==> config.mk <==
export PLATFORM = asap7
export DESIGN_NAME = led_breathe_driver
export DESIGN_NICKNAME = d
export VERILOG_FILES = /design/src/rtl/led_breathe_driver_pkg.sv /design/src/rtl/led_pwm_core.sv /design/src/rtl/led_breathe_driver.sv
export SDC_FILE = /design/constraint.sdc
export NUM_CORES = 1
export LEC_CHECK = 0
export ABC_AREA = 1
export BUFFER_PORTS_ARGS = -buffer_cell BUFx2_ASAP7_75t_R
export CORE_MARGIN = 1.5
export CORE_UTILIZATION = 62
export CORNER = BC
export CTS_BUF_LIST = BUFx16f_ASAP7_75t_R
export DETAILED_ROUTE_END_ITERATION = 10
export PLACE_DENSITY = 0.81
export SLEW_MARGIN = 0
export SYNTH_ARGS = -nofsm -noshare
export SYNTH_HDL_FRONTEND = slang
export SYNTH_SLANG_ARGS = --single-unit
==> constraint.sdc <==
# times in ps, capacitances in fF
create_clock -name i_clk -period 290 [get_ports i_clk]
set_input_delay 29 -clock i_clk [delete_from_list [all_inputs] [get_ports i_clk]]
set_output_delay 29 -clock i_clk [all_outputs]
set_load 2 [all_outputs]
==> src/rtl/led_breathe_driver_pkg.sv <==
// Shared definitions for the LED breathing driver: FSM state encoding and brightness curve.
// Define LED_BREATHE_GAMMA_EN to select the square-law eff() curve; otherwise eff() is linear.
package led_breathe_driver_pkg;

    typedef enum logic [1:0] {
        ST_OFF  = 2'd0,
        ST_UP   = 2'd1,
        ST_ON   = 2'd2,
        ST_DOWN = 2'd3
    } state_t;

    // Maps a linear brightness level to a PWM duty; bits is the PWM resolution.
    function automatic logic [31:0] eff(input logic [31:0] level, input int unsigned bits);
`ifdef LED_BREATHE_GAMMA_EN
        logic [63:0] sq;
        sq = 64'(level) * 64'(level);
        if (level == ((32'd1 << bits) - 32'd1))
            return level;
        return 32'(sq >> bits);
`else
        return level & ((32'd1 << bits) - 32'd1);
`endif
    endfunction

endpackage

==> src/rtl/led_pwm_core.sv <==
// PWM engine: free-running period counter, wrap strobe, per-period duty latch and registered LED compare.
// Curve selection (LED_BREATHE_GAMMA_EN) happens upstream; this block only sees the effective duty.
module led_pwm_core #(
    parameter int PWM_BITS = 8
) (
    input  logic                i_clk,
    input  logic                i_resetn,
    input  logic                i_en,
    input  logic [PWM_BITS-1:0] eff_level,
    output logic                wrap,
    output logic                o_led
);

    localparam logic [PWM_BITS-1:0] MAX = '1;

    logic [PWM_BITS-1:0] pwm_cnt;
    logic [PWM_BITS-1:0] duty;

    assign wrap = (pwm_cnt == MAX);

    // Duty only updates on the last count of a period so a period is never split.
    always_ff @(posedge i_clk or negedge i_resetn) begin
        if (!i_resetn) begin
            pwm_cnt <= '0;
            duty    <= '0;
            o_led   <= 1'b0;
        end else begin
            pwm_cnt <= pwm_cnt + 1'b1;
            if (wrap)
                duty <= eff_level;
            o_led <= i_en && ((duty == MAX) || (pwm_cnt < duty));
        end
    end

endmodule

==> src/rtl/led_breathe_driver.sv <==
// Fades the LED linearly up while i_led is high and down while low, driving o_led through PWM.
// Optional square-law brightness curve: define LED_BREATHE_GAMMA_EN.
module led_breathe_driver
    import led_breathe_driver_pkg::*;
#(
    parameter int PWM_BITS     = 8,
    parameter int STEP_PERIODS = 16
) (
    input  logic                i_clk,
    input  logic                i_resetn,
    input  logic                i_led,
    input  logic                i_en,
    output logic                o_led,
    output logic                o_busy,
    output logic [PWM_BITS-1:0] o_level
);

    localparam logic [PWM_BITS-1:0] MAX  = '1;
    localparam int                  SC_W = (STEP_PERIODS > 1) ? $clog2(STEP_PERIODS) : 1;
    localparam logic [SC_W-1:0]     SC_LAST = SC_W'(STEP_PERIODS - 1);

    state_t              state, state_nxt;
    logic [PWM_BITS-1:0] level, level_nxt;
    logic [SC_W-1:0]     step_cnt;
    logic [PWM_BITS-1:0] eff_level;
    logic                wrap;
    logic                tick;

    function automatic logic [PWM_BITS-1:0] sat_inc(input logic [PWM_BITS-1:0] v);
        return (v == MAX) ? MAX : v + 1'b1;
    endfunction

    function automatic logic [PWM_BITS-1:0] sat_dec(input logic [PWM_BITS-1:0] v);
        return (v == '0) ? '0 : v - 1'b1;
    endfunction

    assign tick = wrap && (step_cnt == SC_LAST);

    // Step counter free-runs across state changes so ramp phase is independent of input timing.
    always_ff @(posedge i_clk or negedge i_resetn) begin
        if (!i_resetn)
            step_cnt <= '0;
        else if (wrap)
            step_cnt <= (step_cnt == SC_LAST) ? '0 : step_cnt + 1'b1;
    end

    always_ff @(posedge i_clk or negedge i_resetn) begin
        if (!i_resetn) begin
            state <= ST_OFF;
            level <= '0;
        end else begin
            state <= state_nxt;
            level <= level_nxt;
        end
    end

    // A direction change takes priority over a coincident step, so the level holds that edge.
    always_comb begin
        state_nxt = state;
        level_nxt = level;
        if (!i_en) begin
            state_nxt = ST_OFF;
            level_nxt = '0;
        end else begin
            case (state)
                ST_OFF:  if (i_led) state_nxt = ST_UP;
                ST_UP: begin
                    if (!i_led) begin
                        state_nxt = ST_DOWN;
                    end else if (tick) begin
                        level_nxt = sat_inc(level);
                        if (level_nxt == MAX)
                            state_nxt = ST_ON;
                    end
                end
                ST_ON:   if (!i_led) state_nxt = ST_DOWN;
                ST_DOWN: begin
                    if (i_led) begin
                        state_nxt = ST_UP;
                    end else if (tick) begin
                        level_nxt = sat_dec(level);
                        if (level_nxt == '0)
                            state_nxt = ST_OFF;
                    end
                end
                default: state_nxt = ST_OFF;
            endcase
        end
    end

    assign eff_level = PWM_BITS'(eff(32'(level), PWM_BITS));
    assign o_busy    = (state == ST_UP) || (state == ST_DOWN);
    assign o_level   = level;

    led_pwm_core #(
        .PWM_BITS (PWM_BITS)
    ) u_core (
        .i_clk     (i_clk),
        .i_resetn  (i_resetn),
        .i_en      (i_en),
        .eff_level (eff_level),
        .wrap      (wrap),
        .o_led     (o_led)
    );

endmodule

# Word-level counts from Yosys, hierarchy flattened
# Cells that the tools add are included.
[classes]
n_addsub = 4
magnitude_cmp = 1
n_eq_ne = 19
n_mux = 19
n_reduce_logical = 9
[op_table]
columns = ["op", "n"]
rows = [
  ["8-bit two-way mux", 7],
  ["8-bit == test (second input constant)", 4],
  ["2-bit two-way mux", 9],
  ["3-bit inequality test (second input constant)", 6],
  ["8-bit by 1-bit adder with 8-bit output (second input constant)", 2],
  ["8-bit zero test", 2],
  ["4-bit inequality test (second input constant)", 4],
  ["8-bit case mux with 2 select lines", 1],
  ["8-bit < comparator", 1],
  ["2-bit case mux with 4 select lines", 1],
  ["8-bit by 1-bit subtractor with 8-bit output (second input constant)", 1],
  ["6-bit AND reduction", 1],
  ["5-bit AND reduction", 1],
  ["4-bit by 1-bit adder with 4-bit output (second input constant)", 1],
  ["2-bit == test (second input constant)", 2],
  ["4-bit == test (second input constant)", 1],
  ["4-bit two-way mux", 1],
  ["3-bit by 1-bit inequality test with 1-bit output (second input constant)", 1],
  ["2-bit by 1-bit == test with 1-bit output (second input constant)", 1],
  ["1-bit logical AND", 2],
  ["2-bit zero test", 1],
  ["1-bit logical OR", 2],
]
[word_totals]
ff_bits = 31
in_bits = 4
output_inout_bits = 10
wordCells = 58

# Depth between registers and ports, before layout
# Gate-level depths: netlist of the first run.
[logic_depth]
word_depth = 8
depth_mapped = 11
depth_no_buf = 10

# Hierarchy
# A second synthesis of the first run with hierarchy kept.
[unflattened]
hier_cells = 279
area_unflattened_um2 = 38.156
[modules_own_cells]
columns = ["module", "n_inst", "cells_each", "area_per_inst_um2", "seq_area_each_um2"]
rows = [
  ["led_breathe_driver", 1, 171, 20.762, 5.307],
  ["led_pwm_core", 1, 108, 17.394, 6.444],
]

# Worst setup path before layout of the first run
# OpenSTA, ideal clock, no wires.
[synth_timing]
path_kind = "reg-to-reg"
startpoint = "register u_core.pwm_cnt[0]"
endpoint = "register level[4] (netlist: o_level[4])"
setup_time_ps = 15.1
arrival_time_ps = 202.3
required_time_ps = 274.9
setup_slack_ps = 72.7
path_stages_with_launch = 12
n_path_buf = 1
synth_period_minus_slack_ps = 217.3
path_cell_list = "DFFASRHQNx1 > NOR2x2 > NAND3x2 > NOR3x2 > NAND2x2 > NOR2x2 > NAND2x2 > AOI21x1 > BUFx6f > INVx4 > NAND2x1 > OAI21x1"
[synth_between]
elab_chain_cells = 4
elab_cells_between_ends = 5
classes_between = "3 x eq/ne; 2 x reduce/logical"
[synth_rtl]
columns = ["item", "line", "rtl"]
rows = [
  ["from (decl)", "led_pwm_core.sv:16", "logic [PWM_BITS-1:0] pwm_cnt;"],
  ["from (signal assigned)", "led_pwm_core.sv:28", "pwm_cnt <= pwm_cnt + 1'b1;"],
  ["8-bit == test *", "led_pwm_core.sv:19", "assign wrap = (pwm_cnt == MAX);"],
  ["1-bit logical AND *", "led_breathe_driver.sv:37", "assign tick = wrap && (step_cnt == SC_LAST);"],
  ["3-bit inequality test (no line)", "-", ""],
  ["5-bit AND reduction (no line) *", "-", ""],
  ["to (signal assigned)", "led_breathe_driver.sv:53", "level <= level_nxt;"],
  ["to (decl)", "led_breathe_driver.sv:23", "logic [PWM_BITS-1:0] level, level_nxt;"],
]
# Mark *: on every way between the ends. The rest lies on a longest branch, timed or not.
# A chain may end at the register's enable or synchronous reset.

# Final worst setup path of the first run
# Ends and elaborated chain as after synthesis.

==> results by group, run 1 <==
Status
  – Status: completed

Clock tree
  – Worst-path clk slew: 9 ps
  – PostCTS Resize Cnt: 0
  – TritonCTS Buffers: 5
  – Num Clock Sinks: 31
  – CTS Buffer Depth: 2
  – Hold buffers post-CTS: 0
  – Root Driver: BUFx16f
  – CTS tree: built
  – Skew-Pair Late Insertion Delay: 31 ps
  – Setup bufs post-CTS: 0
  – H-tree depth: 2

Synth
  – Netlist cell types: 33
  – Post-Syn Area: 35.88 um^2
  – Synth warn: 1
  – Syn avg cell area: 0.1349 um^2
  – Post-synth top flop: DFFASRHQNx1
  – Share of flip-flops with an asynchronous set or reset: 100.0%
  – Sequential share of the synthesized area: 32.75%
  – Mapped Cells: 266
  – Top-area cell type share of the netlist area: 32.75%
  – Top cells by area, synth: DFFASRHQNx1 (33%), OAI21x1 (6.8%), XOR2x2 (6.7%)
  – Register bit total from synthesis: 31
  – Largest area contributor in the netlist: DFFASRHQNx1

STA
  – Tmin final: 243.9 ps
  – Final WS setup: 46.05 ps
  – Worst Skew: 2.069 ps
  – Final Cycle Share: 84.12%
  – Final Hold Viols: 0
  – Final Slew Violations: 0
  – Setup-failing EPs final: 0
  – RSZ-0062 raised after global routing: no
  – Fmax: 4099 MHz
  – Slew Limit Headroom: 65.98%
  – Worst-Margin Slew: 108.9 ps
  – Setup total negative slack: 0 ps

Route
  – Top Layer Used: M5
  – Vias per cell: 6.408
  – DR DRC count: 0
  – DR iter-0 viols: 54
  – M4 wire length: 43 um
  – M2 wire length: 218 um
  – M3 routed WL: 331 um
  – Total wire length: 606 um
  – DR WL/cell: 1.669 um
  – Post-route ant nets: 0
  – TritonRoute pass-1 iters: 2
  – Via count: 2,326

Setup path
  – CP Launch Type: flop
  – Crit-path cells: NOR2x2, NAND3x2, NOR3x2, NAND2x2, NOR2x2, NAND2x2, AOI21x1, INVx4, NAND2x1, OAI21x1
  – Cell family with most CP delay: simple AND/OR/NAND/NOR gates
  – Reg-to-Reg End: o_level[4]
  – R2r startpoint: u_core.pwm_cnt[0]
  – CP bufs+invs: 1
  – Highest-delay cell along the critical path: DFFASRHQNx1
  – Setup slack, reg-to-reg: 46 ps
  – CP endpoint kind: flop
  – R2R depth: 10
  – Worst Path Required: 306 ps
  – Critical path class: flop to flop
  – Critical path peak fanout: 10
  – CP arrival: 260 ps
  – CP max stage delay: 54 ps

Power and ir drop
  – Max VDD drop: 6.610 mV
  – Comb pwr share: 55.7%
  – Clk pwr share: 24.9%
  – Sequential power share: 19.4%
  – Sw power: 447.3 uW
  – PD cells: 23,310 nW/um^2
  – Sw Ratio: 47.20%
  – Internal Power: 500.4 uW
  – Leak pwr: 0.02193 uW

Die
  – Core footprint: 55.11 um^2
  – Number of placement rows: 27
  – Die height: 10.61 um
  – Initial Util: 65.11%
  – # IOs: 14
  – Die Wd: 10.61 um
  – Die area: 112.5 um^2

GRT
  – Vias in the first global route: 2,199
  – Grt total ovfl: 0
  – First-pass GRT wire length: 1.037 mm
  – Largest net degree at the start of global routing: 32
  – GRT Overall Usage: 7.138%

Finish
  – Number of diodes: 0
  – Synthesis-to-layout area growth: 13.33%
  – Fillers: 290
  – Share of layout cells above drive strength 1: 27.18%
  – Non-Filler Instances: 363
  – Post-layout nets: 312

Place
  – GP Congestion: 0.5394
  – Pre-CTS setup slack: 50.03 ps
  – PortBufs: 13
  – Post-DP HPWL: 472.2 um
  – Placed Cells: 355

Run
  – Maxcap violations: 0

Min path
  – Hold Crit Class: input port to async pin
sequential cells by signal, summed over array words and instances (netlist names):
signal,count
o_level,8
state,2
step_cnt,4
u_core.duty,8
u_core.o_led,1
u_core.pwm_cnt,8
cells by family (layout without fill, tap and decap cells):
| family | count (synthesis) | in the layout | share of synthesized area (%) |
|---|---|---|---|
| simple gates | 95 | 95 | 29.42 |
| compound gates | 73 | 73 | 22.51 |
| buf+inv | 50 | 63 | 8.127 |
| flops | 31 | 31 | 32.75 |
| xor+xnor | 15 | 15 | 6.705 |
| fa+ha+maj | 1 | 1 | 0.3657 |
| other cells | 1 | 31 | 0.1219 |
area by class of cell:
class	instances	area (um^2)	area share [%]
Multi-Input combinational cell	184	21.17	52.06
Sequential cell	31	11.75	28.90
Inverter	40	1.895	4.661
Clock buffer	5	1.604	3.944
Tap cell	54	1.575	3.872
Tie cell	31	1.356	3.335
Timing Repair Buffer	15	1.123	2.761
Clock inverter	3	0.1895	0.4661
worst register-to-register path: stages, from the launching register on:
cell,delay (ps)
DFFASRHQNx1,54
NOR2x2,19
NAND3x2,19
NOR3x2,19
NAND2x2,17
NOR2x2,12
NAND2x2,13
AOI21x1,33
INVx4,24
NAND2x1,12
OAI21x1,7
through the flow:
stage	util (%)	instance area (um^2)	power [uW]	hold WS, ps
floorplan	-	37.19	669.2	12.10
global placement	70.53	38.87	709.7	43.48
detailed placement	70.53	38.87	711.0	44.64
CTS	73.78	40.66	948.4	15.95
global route	73.78	40.66	980.5	16.98
finish	73.78	40.66	947.7	10.95
cell usage after synthesis, drive strengths merged (2+ instances only):
cell type  number
OA21            6
OA22            2
INV            40
AO22            2
AND3            6
NOR2           35
OAI22           2
NOR3            5
AO21           21
AOI21          16
AOI211          2
NAND2          31
NAND3           6
OAI21          21
AND2           10
BUF            10
XOR2           15
DFFASRHQN      31
worst max path at each step:
stage / startpoint / end / slack (ps) / depth (start not counted)
floorplan: u_core.pwm_cnt[0] / o_level[4] / 73 / 11
global placement: u_core.pwm_cnt[1] / o_level[4] / 54 / 10
detailed placement: u_core.pwm_cnt[0] / o_level[5] / 50 / 10
CTS: u_core.pwm_cnt[0] / o_level[5] / 49 / 10
global route: o_level[4] / state[1] / 39 / 10
finish: u_core.pwm_cnt[0] / o_level[4] / 46 / 10
cell usage in the layout, fill, tap and decap left out, types with 3 or more instances in the layout:
master | synthesis | final
AND2x2 | 10 | 10
AND3x1 | 6 | 6
AO21x1 | 21 | 21
AOI21x1 | 16 | 16
BUFx16f | 0 | 5
BUFx2 | 4 | 13
DFFASRHQNx1 | 31 | 31
INVx1 | 33 | 33
INVx2 | 5 | 7
NAND2x1 | 24 | 24
NAND2x2 | 7 | 7
NAND3x1 | 4 | 4
NOR2x1 | 27 | 27
NOR2x2 | 8 | 8
NOR3x1 | 3 | 3
OA21x2 | 6 | 6
OAI21x1 | 21 | 21
TIEHIx1 | 1 | 31
XOR2x2 | 15 | 15
metal layers:
layer	up-vias	GRT usage (%)
M1	900	-
M2	1320	14.91
M3	93	16.20
M4	13	1.262
M5	0	1.827
M6	0	0
M7	-	0
power groups by stage:
stage	Sequential (uW)	Clock (uW)	Combinational, uW
detailed placement	185	0	526
CTS	183	237	528
finish	183	236	528
global placement	185	0	525
floorplan	158	0	511
global route	185	242	553
Note: power is estimated with default switching activity, not from simulation.
==> run 2, diff against run 1 <==
CORE_UTILIZATION = 56   (was 62)
PLACE_DENSITY = 0.77   (was 0.81)
clock period = 220 ps   (was 290 ps; I/O delays follow)
==> run 2 against run 1 <==
- die area up 7.6%
- via count up 4.1%
- clock power up 32%
- clock skew down 0.059 ps
- routed wire length up 5.6%
- count of clock-buffer cells in the layout unchanged
- first-iteration DRC count up 31%
- worst setup slack worse by 44 ps
- largest cell class unchanged
==> results by group, run 2 (synthesis gave the netlist of run 1 again) <==
Status
  – Status: completed

Route
  – DR WL/cell: 1.580 um (-5.3%)
  – Vias per cell: 5.978 (-6.7%)
  – Via count: 2,421 (+4.1%)
  – Post-route ant nets: 0 (unchanged)
  – TritonRoute pass-1 iters: 3 (+1)
  – DR iter-0 viols: 71 (+31%)
  – DR DRC count: 0 (unchanged)
  – Total wire length: 640 um (+5.6%)

Clock tree
  – H-tree depth: 2 (unchanged)
  – Num Clock Sinks: 31 (unchanged)
  – Worst-path clk slew: 8 ps (about the same)
  – Root Driver: BUFx16f
  – Skew-Pair Late Insertion Delay: 31 ps (about the same)
  – Hold buffers post-CTS: 0 (unchanged)
  – CTS tree: built
  – TritonCTS Buffers: 5 (unchanged)
  – CTS Buffer Depth: 2 (unchanged)

Place
  – PortBufs: 13 (unchanged)
  – Post-DP HPWL: 502.9 um (+6.5%)
  – Post-Place Cell Area: 40.79 um^2 (+5.0%)
  – Pre-CTS setup slack: 2.164 ps (-47.86 ps)
  – GP Congestion: 0.5347 (-0.87%)

GRT
  – Largest net degree at the start of global routing: 32 (unchanged)
  – First-pass GRT wire length: 1.055 mm (+1.7%)
  – Vias in the first global route: 2,307 (+4.9%)
  – GRT Overall Usage: 6.692% (-0.45 points)
  – Grt total ovfl: 0 (unchanged)

Setup path
  – Reg-to-Reg End: o_level[3]
  – Worst Path Required: 237 ps (-69 ps)
  – Setup slack, reg-to-reg: 2 ps (-44 ps)
  – R2R depth: 9 (-1)
  – CP endpoint kind: flop
  – R2r startpoint: u_core.pwm_cnt[0]
  – CP arrival: 235 ps (-25 ps)
  – Critical path class: flop to flop
  – Critical path peak fanout: 6 (-4)
  – CP Launch Type: flop

Run
  – Maxcap violations: 0 (unchanged)

Min path
  – Hold Crit Class: input port to async pin

Die
  – # IOs: 14 (unchanged)
  – Core footprint: 62.58 um^2 (+14%)
  – Initial Util: 57.34% (-7.8 points)
  – Die area: 121.1 um^2 (+7.6%)
  – Die height: 11.00 um (+3.7%)
  – Die Wd: 11.00 um (+3.7%)
  – Number of placement rows: 29 (+7.4%)

STA
  – Setup-failing EPs final: 0 (unchanged)
  – RSZ-0062 raised after global routing: yes
  – Final WS setup: 2.068 ps (-43.99 ps)
  – Fmax: 4589 MHz (+12%)
  – Final Cycle Share: 99.06% (+15 points)
  – Setup total negative slack: 0 ps (unchanged)
  – Tmin final: 217.9 ps (-26.01 ps)
  – Slew Limit Headroom: 67.66% (+1.7 points)
  – Final Slew Violations: 0 (unchanged)
  – Final Hold Viols: 0 (unchanged)
  – Worst Skew: 2.010 ps (-0.05910 ps)
  – Worst-Margin Slew: 103.5 ps (-5.364 ps)

Finish
  – Number of diodes: 0 (unchanged)
  – Post-layout nets: 350 (+12%)
  – Synthesis-to-layout area growth: 24.38%
  – Post-route cell area: 44.63 um^2 (+9.8%)
  – Commonest non-fill, non-tap cell in the layout: BUFx3
  – Share of layout cells above drive strength 1: 36.89% (+9.7 points)
  – Fillers: 340 (+17%)
  – Register area: 11.75 um^2 (unchanged)
  – Commonest cells after routing, fill and taps aside: BUFx3 (38), INVx1 (33), DFFASRHQNx1 (31), TIEHIx1 (31), NOR2x1 (27)
  – Multi-input combinational cell area: 21.58 um^2 (+1.9%)

Power and ir drop
  – PD cells: 30,510 nW/um^2 (+31%)
  – Design Power: 1362 uW (+44%)
  – Max VDD drop: 6.927 mV (+4.8%)
  – Leak pwr: 0.02677 uW (+22%)
[run 2: cell types whose count changed in the layout (fill, tap and decap cells not counted)]
cell / before / now
BUFx6f: 0 / 2
AND2x4: 0 / 1
NAND2x2: 7 / 13
AND2x2: 10 / 9
BUFx3: 2 / 38
NAND2x1: 24 / 18
[run 2: area by class of cell]
class | count | share of cell area [%]
repair buffers | 53 | 10.23
inverters | 40 | 4.247
well taps | 58 | 3.790
clock buffers | 5 | 3.594
flip-flops and latches | 31 | 26.33
tie cells | 31 | 3.038
multi-input cells | 184 | 48.35
clock inverters | 3 | 0.4247
[run 2: worst max-delay path by stage]
stage	from	depth (start not counted)	slack [ps]	end
final	u_core.pwm_cnt[0]	9	2	o_level[3]
after global routing	u_core.pwm_cnt[1]	10	-7	o_level[1]
after CTS	o_level[2]	10	1	state[0]
after detailed placement	o_level[1]	8	2	state[0]
after global placement	o_level[1]	8	3	state[1]
after floorplan	u_core.pwm_cnt[0]	11	3	o_level[4]
[run 2: routing by layer]
metal  up-vias  global-route usage, %  wire, um
M1         976                      -         -
M2        1366                  14.21       241
M3          66                  14.60       350
M4          13                  1.413        33
M5           0                  2.037        15
M6           0                      0         0
M7           -                      0         0
[run 2: timing repair]
item                                    4_1_cts  5_1_grt
pin swaps                                     0       16
resized for setup                             1        8
setup buffers                                 0       18
endpoints found under the setup margin        1       10
[run 2: worst max-delay path, cell delays in order (launching register included)]
cell and delay [ps]:
DFFASRHQNx1 47, NOR2x2 16, NAND3x2 21, NOR3x2 14, NAND2x2 16, NOR2x2 13, NAND2x2 15, AOI21x1 23
BUFx3 25, OAI21x1 10
[run 2: metrics by stage]
stage,std cells,hold slack (ps),util [%]
2_1_floorplan,296,5.097,-
3_3_place_gp,379,41.98,65.19
3_5_place_dp,379,42.12,65.19
4_1_cts,387,9.385,68.15
5_1_grt,405,10.70,71.32
6_report,405,7.613,71.32
[run 2: where the power goes]
group / internal [uW] / switching, uW
registers: 181 / 34.6
clock network: 211 / 100
logic: 346 / 489
==> run 3, diff against run 2 <==
clock period = 185 ps   (was 220 ps; I/O delays follow)
==> run 3 against run 2 <==
- first-iteration DRC count decreased by 32%
- clock skew rose by 0.13 ps
- highest routed layer unchanged
- the run now ends with negative setup slack unresolved
- via count grew 7.3%
- largest power group unchanged
- non-clock buffer count rose by 29
- sequential cell count stayed put
- final cell count grew 7.2%
- critical path type unchanged
- core utilization rose by 5.8 points
==> results by group, run 3 (synthesis gave the netlist of run 1 again) <==
Status
  – Status: finished with violations
  – Failing checks: negative setup slack

Setup path
  – Cell family with most CP delay: simple AND/OR/NAND/NOR gates
  – Critical path class: flop to flop
  – CP bufs+invs: 0 (-1)
  – Critical path peak fanout: 6 (unchanged)
  – Highest-delay cell along the critical path: DFFASRHQNx1
  – Worst Path Required: 202 ps (-35 ps)
  – CP max stage delay: 52 ps (+5 ps)
  – Crit-path cells: NOR2x2, NAND2x2, NOR2x2, NAND2x2, OAI21x1, NAND2x1, OAI21x1, NAND2x2, NOR3x1, NOR2x2
  – CP endpoint kind: flop
  – CP Launch Type: flop
  – CP arrival: 232 ps (-3 ps)

Clock tree
  – Skew-Pair Late Insertion Delay: 32 ps (about the same)
  – Num Clock Sinks: 31 (unchanged)
  – CTS Buffer Depth: 2 (unchanged)
  – Root Driver: BUFx16f
  – TritonCTS Buffers: 5 (unchanged)
  – H-tree depth: 2 (unchanged)
  – CTS tree: built
  – Worst-path clk slew: 8 ps (about the same)

GRT
  – First-pass GRT wire length: 1.163 mm (+10%)
  – GRT Overall Usage: 7.429% (+0.74 points)
  – Grt total ovfl: 0 (unchanged)
  – Vias in the first global route: 2,541 (+10%)
  – Largest net degree at the start of global routing: 32 (unchanged)

Place
  – Placed Cells: 417 (+10%)
  – GP Congestion: 0.5364 (+0.32%)
  – Post-DP HPWL: 543.9 um (+8.2%)
  – Pre-CTS setup slack: -27.14 ps (-29.30 ps)
  – PortBufs: 13 (unchanged)

Power and ir drop
  – Max VDD drop: 9.400 mV (+36%)
  – Sequential power share: 13.9% (-1.9 points)
  – Comb pwr share: 64.6% (+3.3 points)
  – PD cells: 36,810 nW/um^2 (+21%)
  – Leak pwr: 0.03094 uW (+16%)
  – Clk pwr share: 21.5% (-1.4 points)
  – Sw power: 780.8 uW (+25%)
  – Internal Power: 996.3 uW (+35%)
  – Sw Ratio: 43.93% (-1.8 points)

Finish
  – Commonest cells after routing, fill and taps aside: BUFx3 (59), INVx1 (32), DFFASRHQNx1 (31), TIEHIx1 (31)
  – Fillers: 299 (-12%)
  – Final core occ: 77.14% (+5.8 points)
  – Number of diodes: 0 (unchanged)
  – Non-Filler Instances: 434 (+7.2%)
  – Post-layout nets: 379 (+8.3%)
  – Multi-input combinational cell area: 22.06 um^2 (+2.2%)
  – Share of layout cells above drive strength 1: 43.88% (+7.0 points)
  – Synthesis-to-layout area growth: 34.54%
  – Register area: 11.75 um^2 (unchanged)
  – Commonest non-fill, non-tap cell in the layout: BUFx3

Min path
  – Hold Crit Class: input port to async pin

Route
  – DR WL/cell: 1.638 um (+3.7%)
  – Via count: 2,598 (+7.3%)
  – TritonRoute pass-1 iters: 3 (unchanged)
  – Vias per cell: 5.986 (+0.14%)
  – Post-route ant nets: 0 (unchanged)
  – DR iter-0 viols: 48 (-32%)
  – Total wire length: 711 um (+11%)
  – DR DRC count: 0 (unchanged)

STA
  – Final Slew Violations: 0 (unchanged)
  – Worst-Margin Slew: 103.6 ps (+0.08455 ps)
  – Final WS setup: -29.74 ps (-31.81 ps)
  – Worst Skew: 2.144 ps (+0.1338 ps)
  – Setup-failing EPs final: 20 (+20)
  – Final Cycle Share: 116.1% (+17 points)
  – Final Hold Viols: 0 (unchanged)
  – Tmin final: 214.7 ps (-3.192 ps)
  – RSZ-0062 raised after global routing: yes
  – Slew Limit Headroom: 67.63% (about the same)
  – Fmax: 4657 MHz (+1.5%)

Die
  – Core footprint: 62.58 um^2 (unchanged)
  – Die height: 11.00 um (unchanged)
  – Initial Util: 57.34% (unchanged)
  – Number of placement rows: 29 (unchanged)
  – Die area: 121.1 um^2 (unchanged)
  – Die Wd: 11.00 um (unchanged)
  – # IOs: 14 (unchanged)

Run
  – Maxcap violations: 0 (unchanged)
-- run 3: changes by cell type in the layout (fill, tap and decap cells not counted), sizes merged --
cell / delta
BUF: +29
-- run 3: power by group through the flow --
stage | logic (uW) | clock network [uW] | registers [uW]
after CTS | 1140 | 383 | 248
after global placement | 1100 | 0 | 250
after floorplan | 806 | 0 | 248
after global routing | 1190 | 392 | 250
final | 1150 | 382 | 248
after detailed placement | 1100 | 0 | 251
-- run 3: per-layer routing --
| layer | vias to the layer above | wire, um | global-route usage (%) |
|---|---|---|---|
| M7 | - | 0 | 0 |
| M6 | 0 | 0 | 0 |
| M5 | 0 | 16 | 2.240 |
| M4 | 15 | 48 | 1.445 |
| M3 | 100 | 404 | 16.89 |
| M2 | 1450 | 242 | 15.09 |
| M1 | 1033 | - | - |
-- run 3: cell type report --
type | count | area share, %
sequential | 31 | 24.34
timing repair buffer | 82 | 15.86
clock buffer | 5 | 3.322
multi-input combinational | 184 | 45.70
clock inverter | 3 | 0.4832
tie | 31 | 2.809
inverter | 40 | 3.987
tap | 58 | 3.503
-- run 3: worst paths after layout --
path | start | endpoint | slack, ps | depth (start not counted)
setup / recovery | o_level[2] | state[0] | -30 | 10
min in group i_clk | i_en | o_level[7] | 21 | 4
hold / removal | i_resetn | state[1] | 3 | 1
max in group asynchronous | i_resetn | u_core.duty[2] | 159 | 1
setup reg to reg | o_level[2] | state[0] | -30 | 10
hold reg to reg | u_core.pwm_cnt[0] | u_core.pwm_cnt[0] | 51 | 1
-- run 3: per-stage QoR --
step | hold WS [ps] | TNS [ps] | area, um^2 | power [uW]
4_1_cts | 5.084 | -327.5 | 47.69 | 1769
3_5_place_dp | 38.52 | -314.6 | 44.32 | 1355
6_report | 2.887 | -323.4 | 48.27 | 1777
2_1_floorplan | 1.597 | -356.7 | 37.22 | 1054
3_3_place_gp | 38.38 | -286.1 | 44.32 | 1348
5_1_grt | 4.593 | -461.3 | 48.27 | 1834
-- run 3: timing repair --
| action | CTS | global route |
|---|---|---|
| setup buffers | 4 | 4 |
| pin swaps | 7 | 4 |
| hold endpoints to repair | 0 | 0 |
| setup endpoints to repair | 20 | 20 |
| hold buffers | 0 | 0 |
| cloned | 1 | 0 |
| gates resized for setup | 18 | 6 |
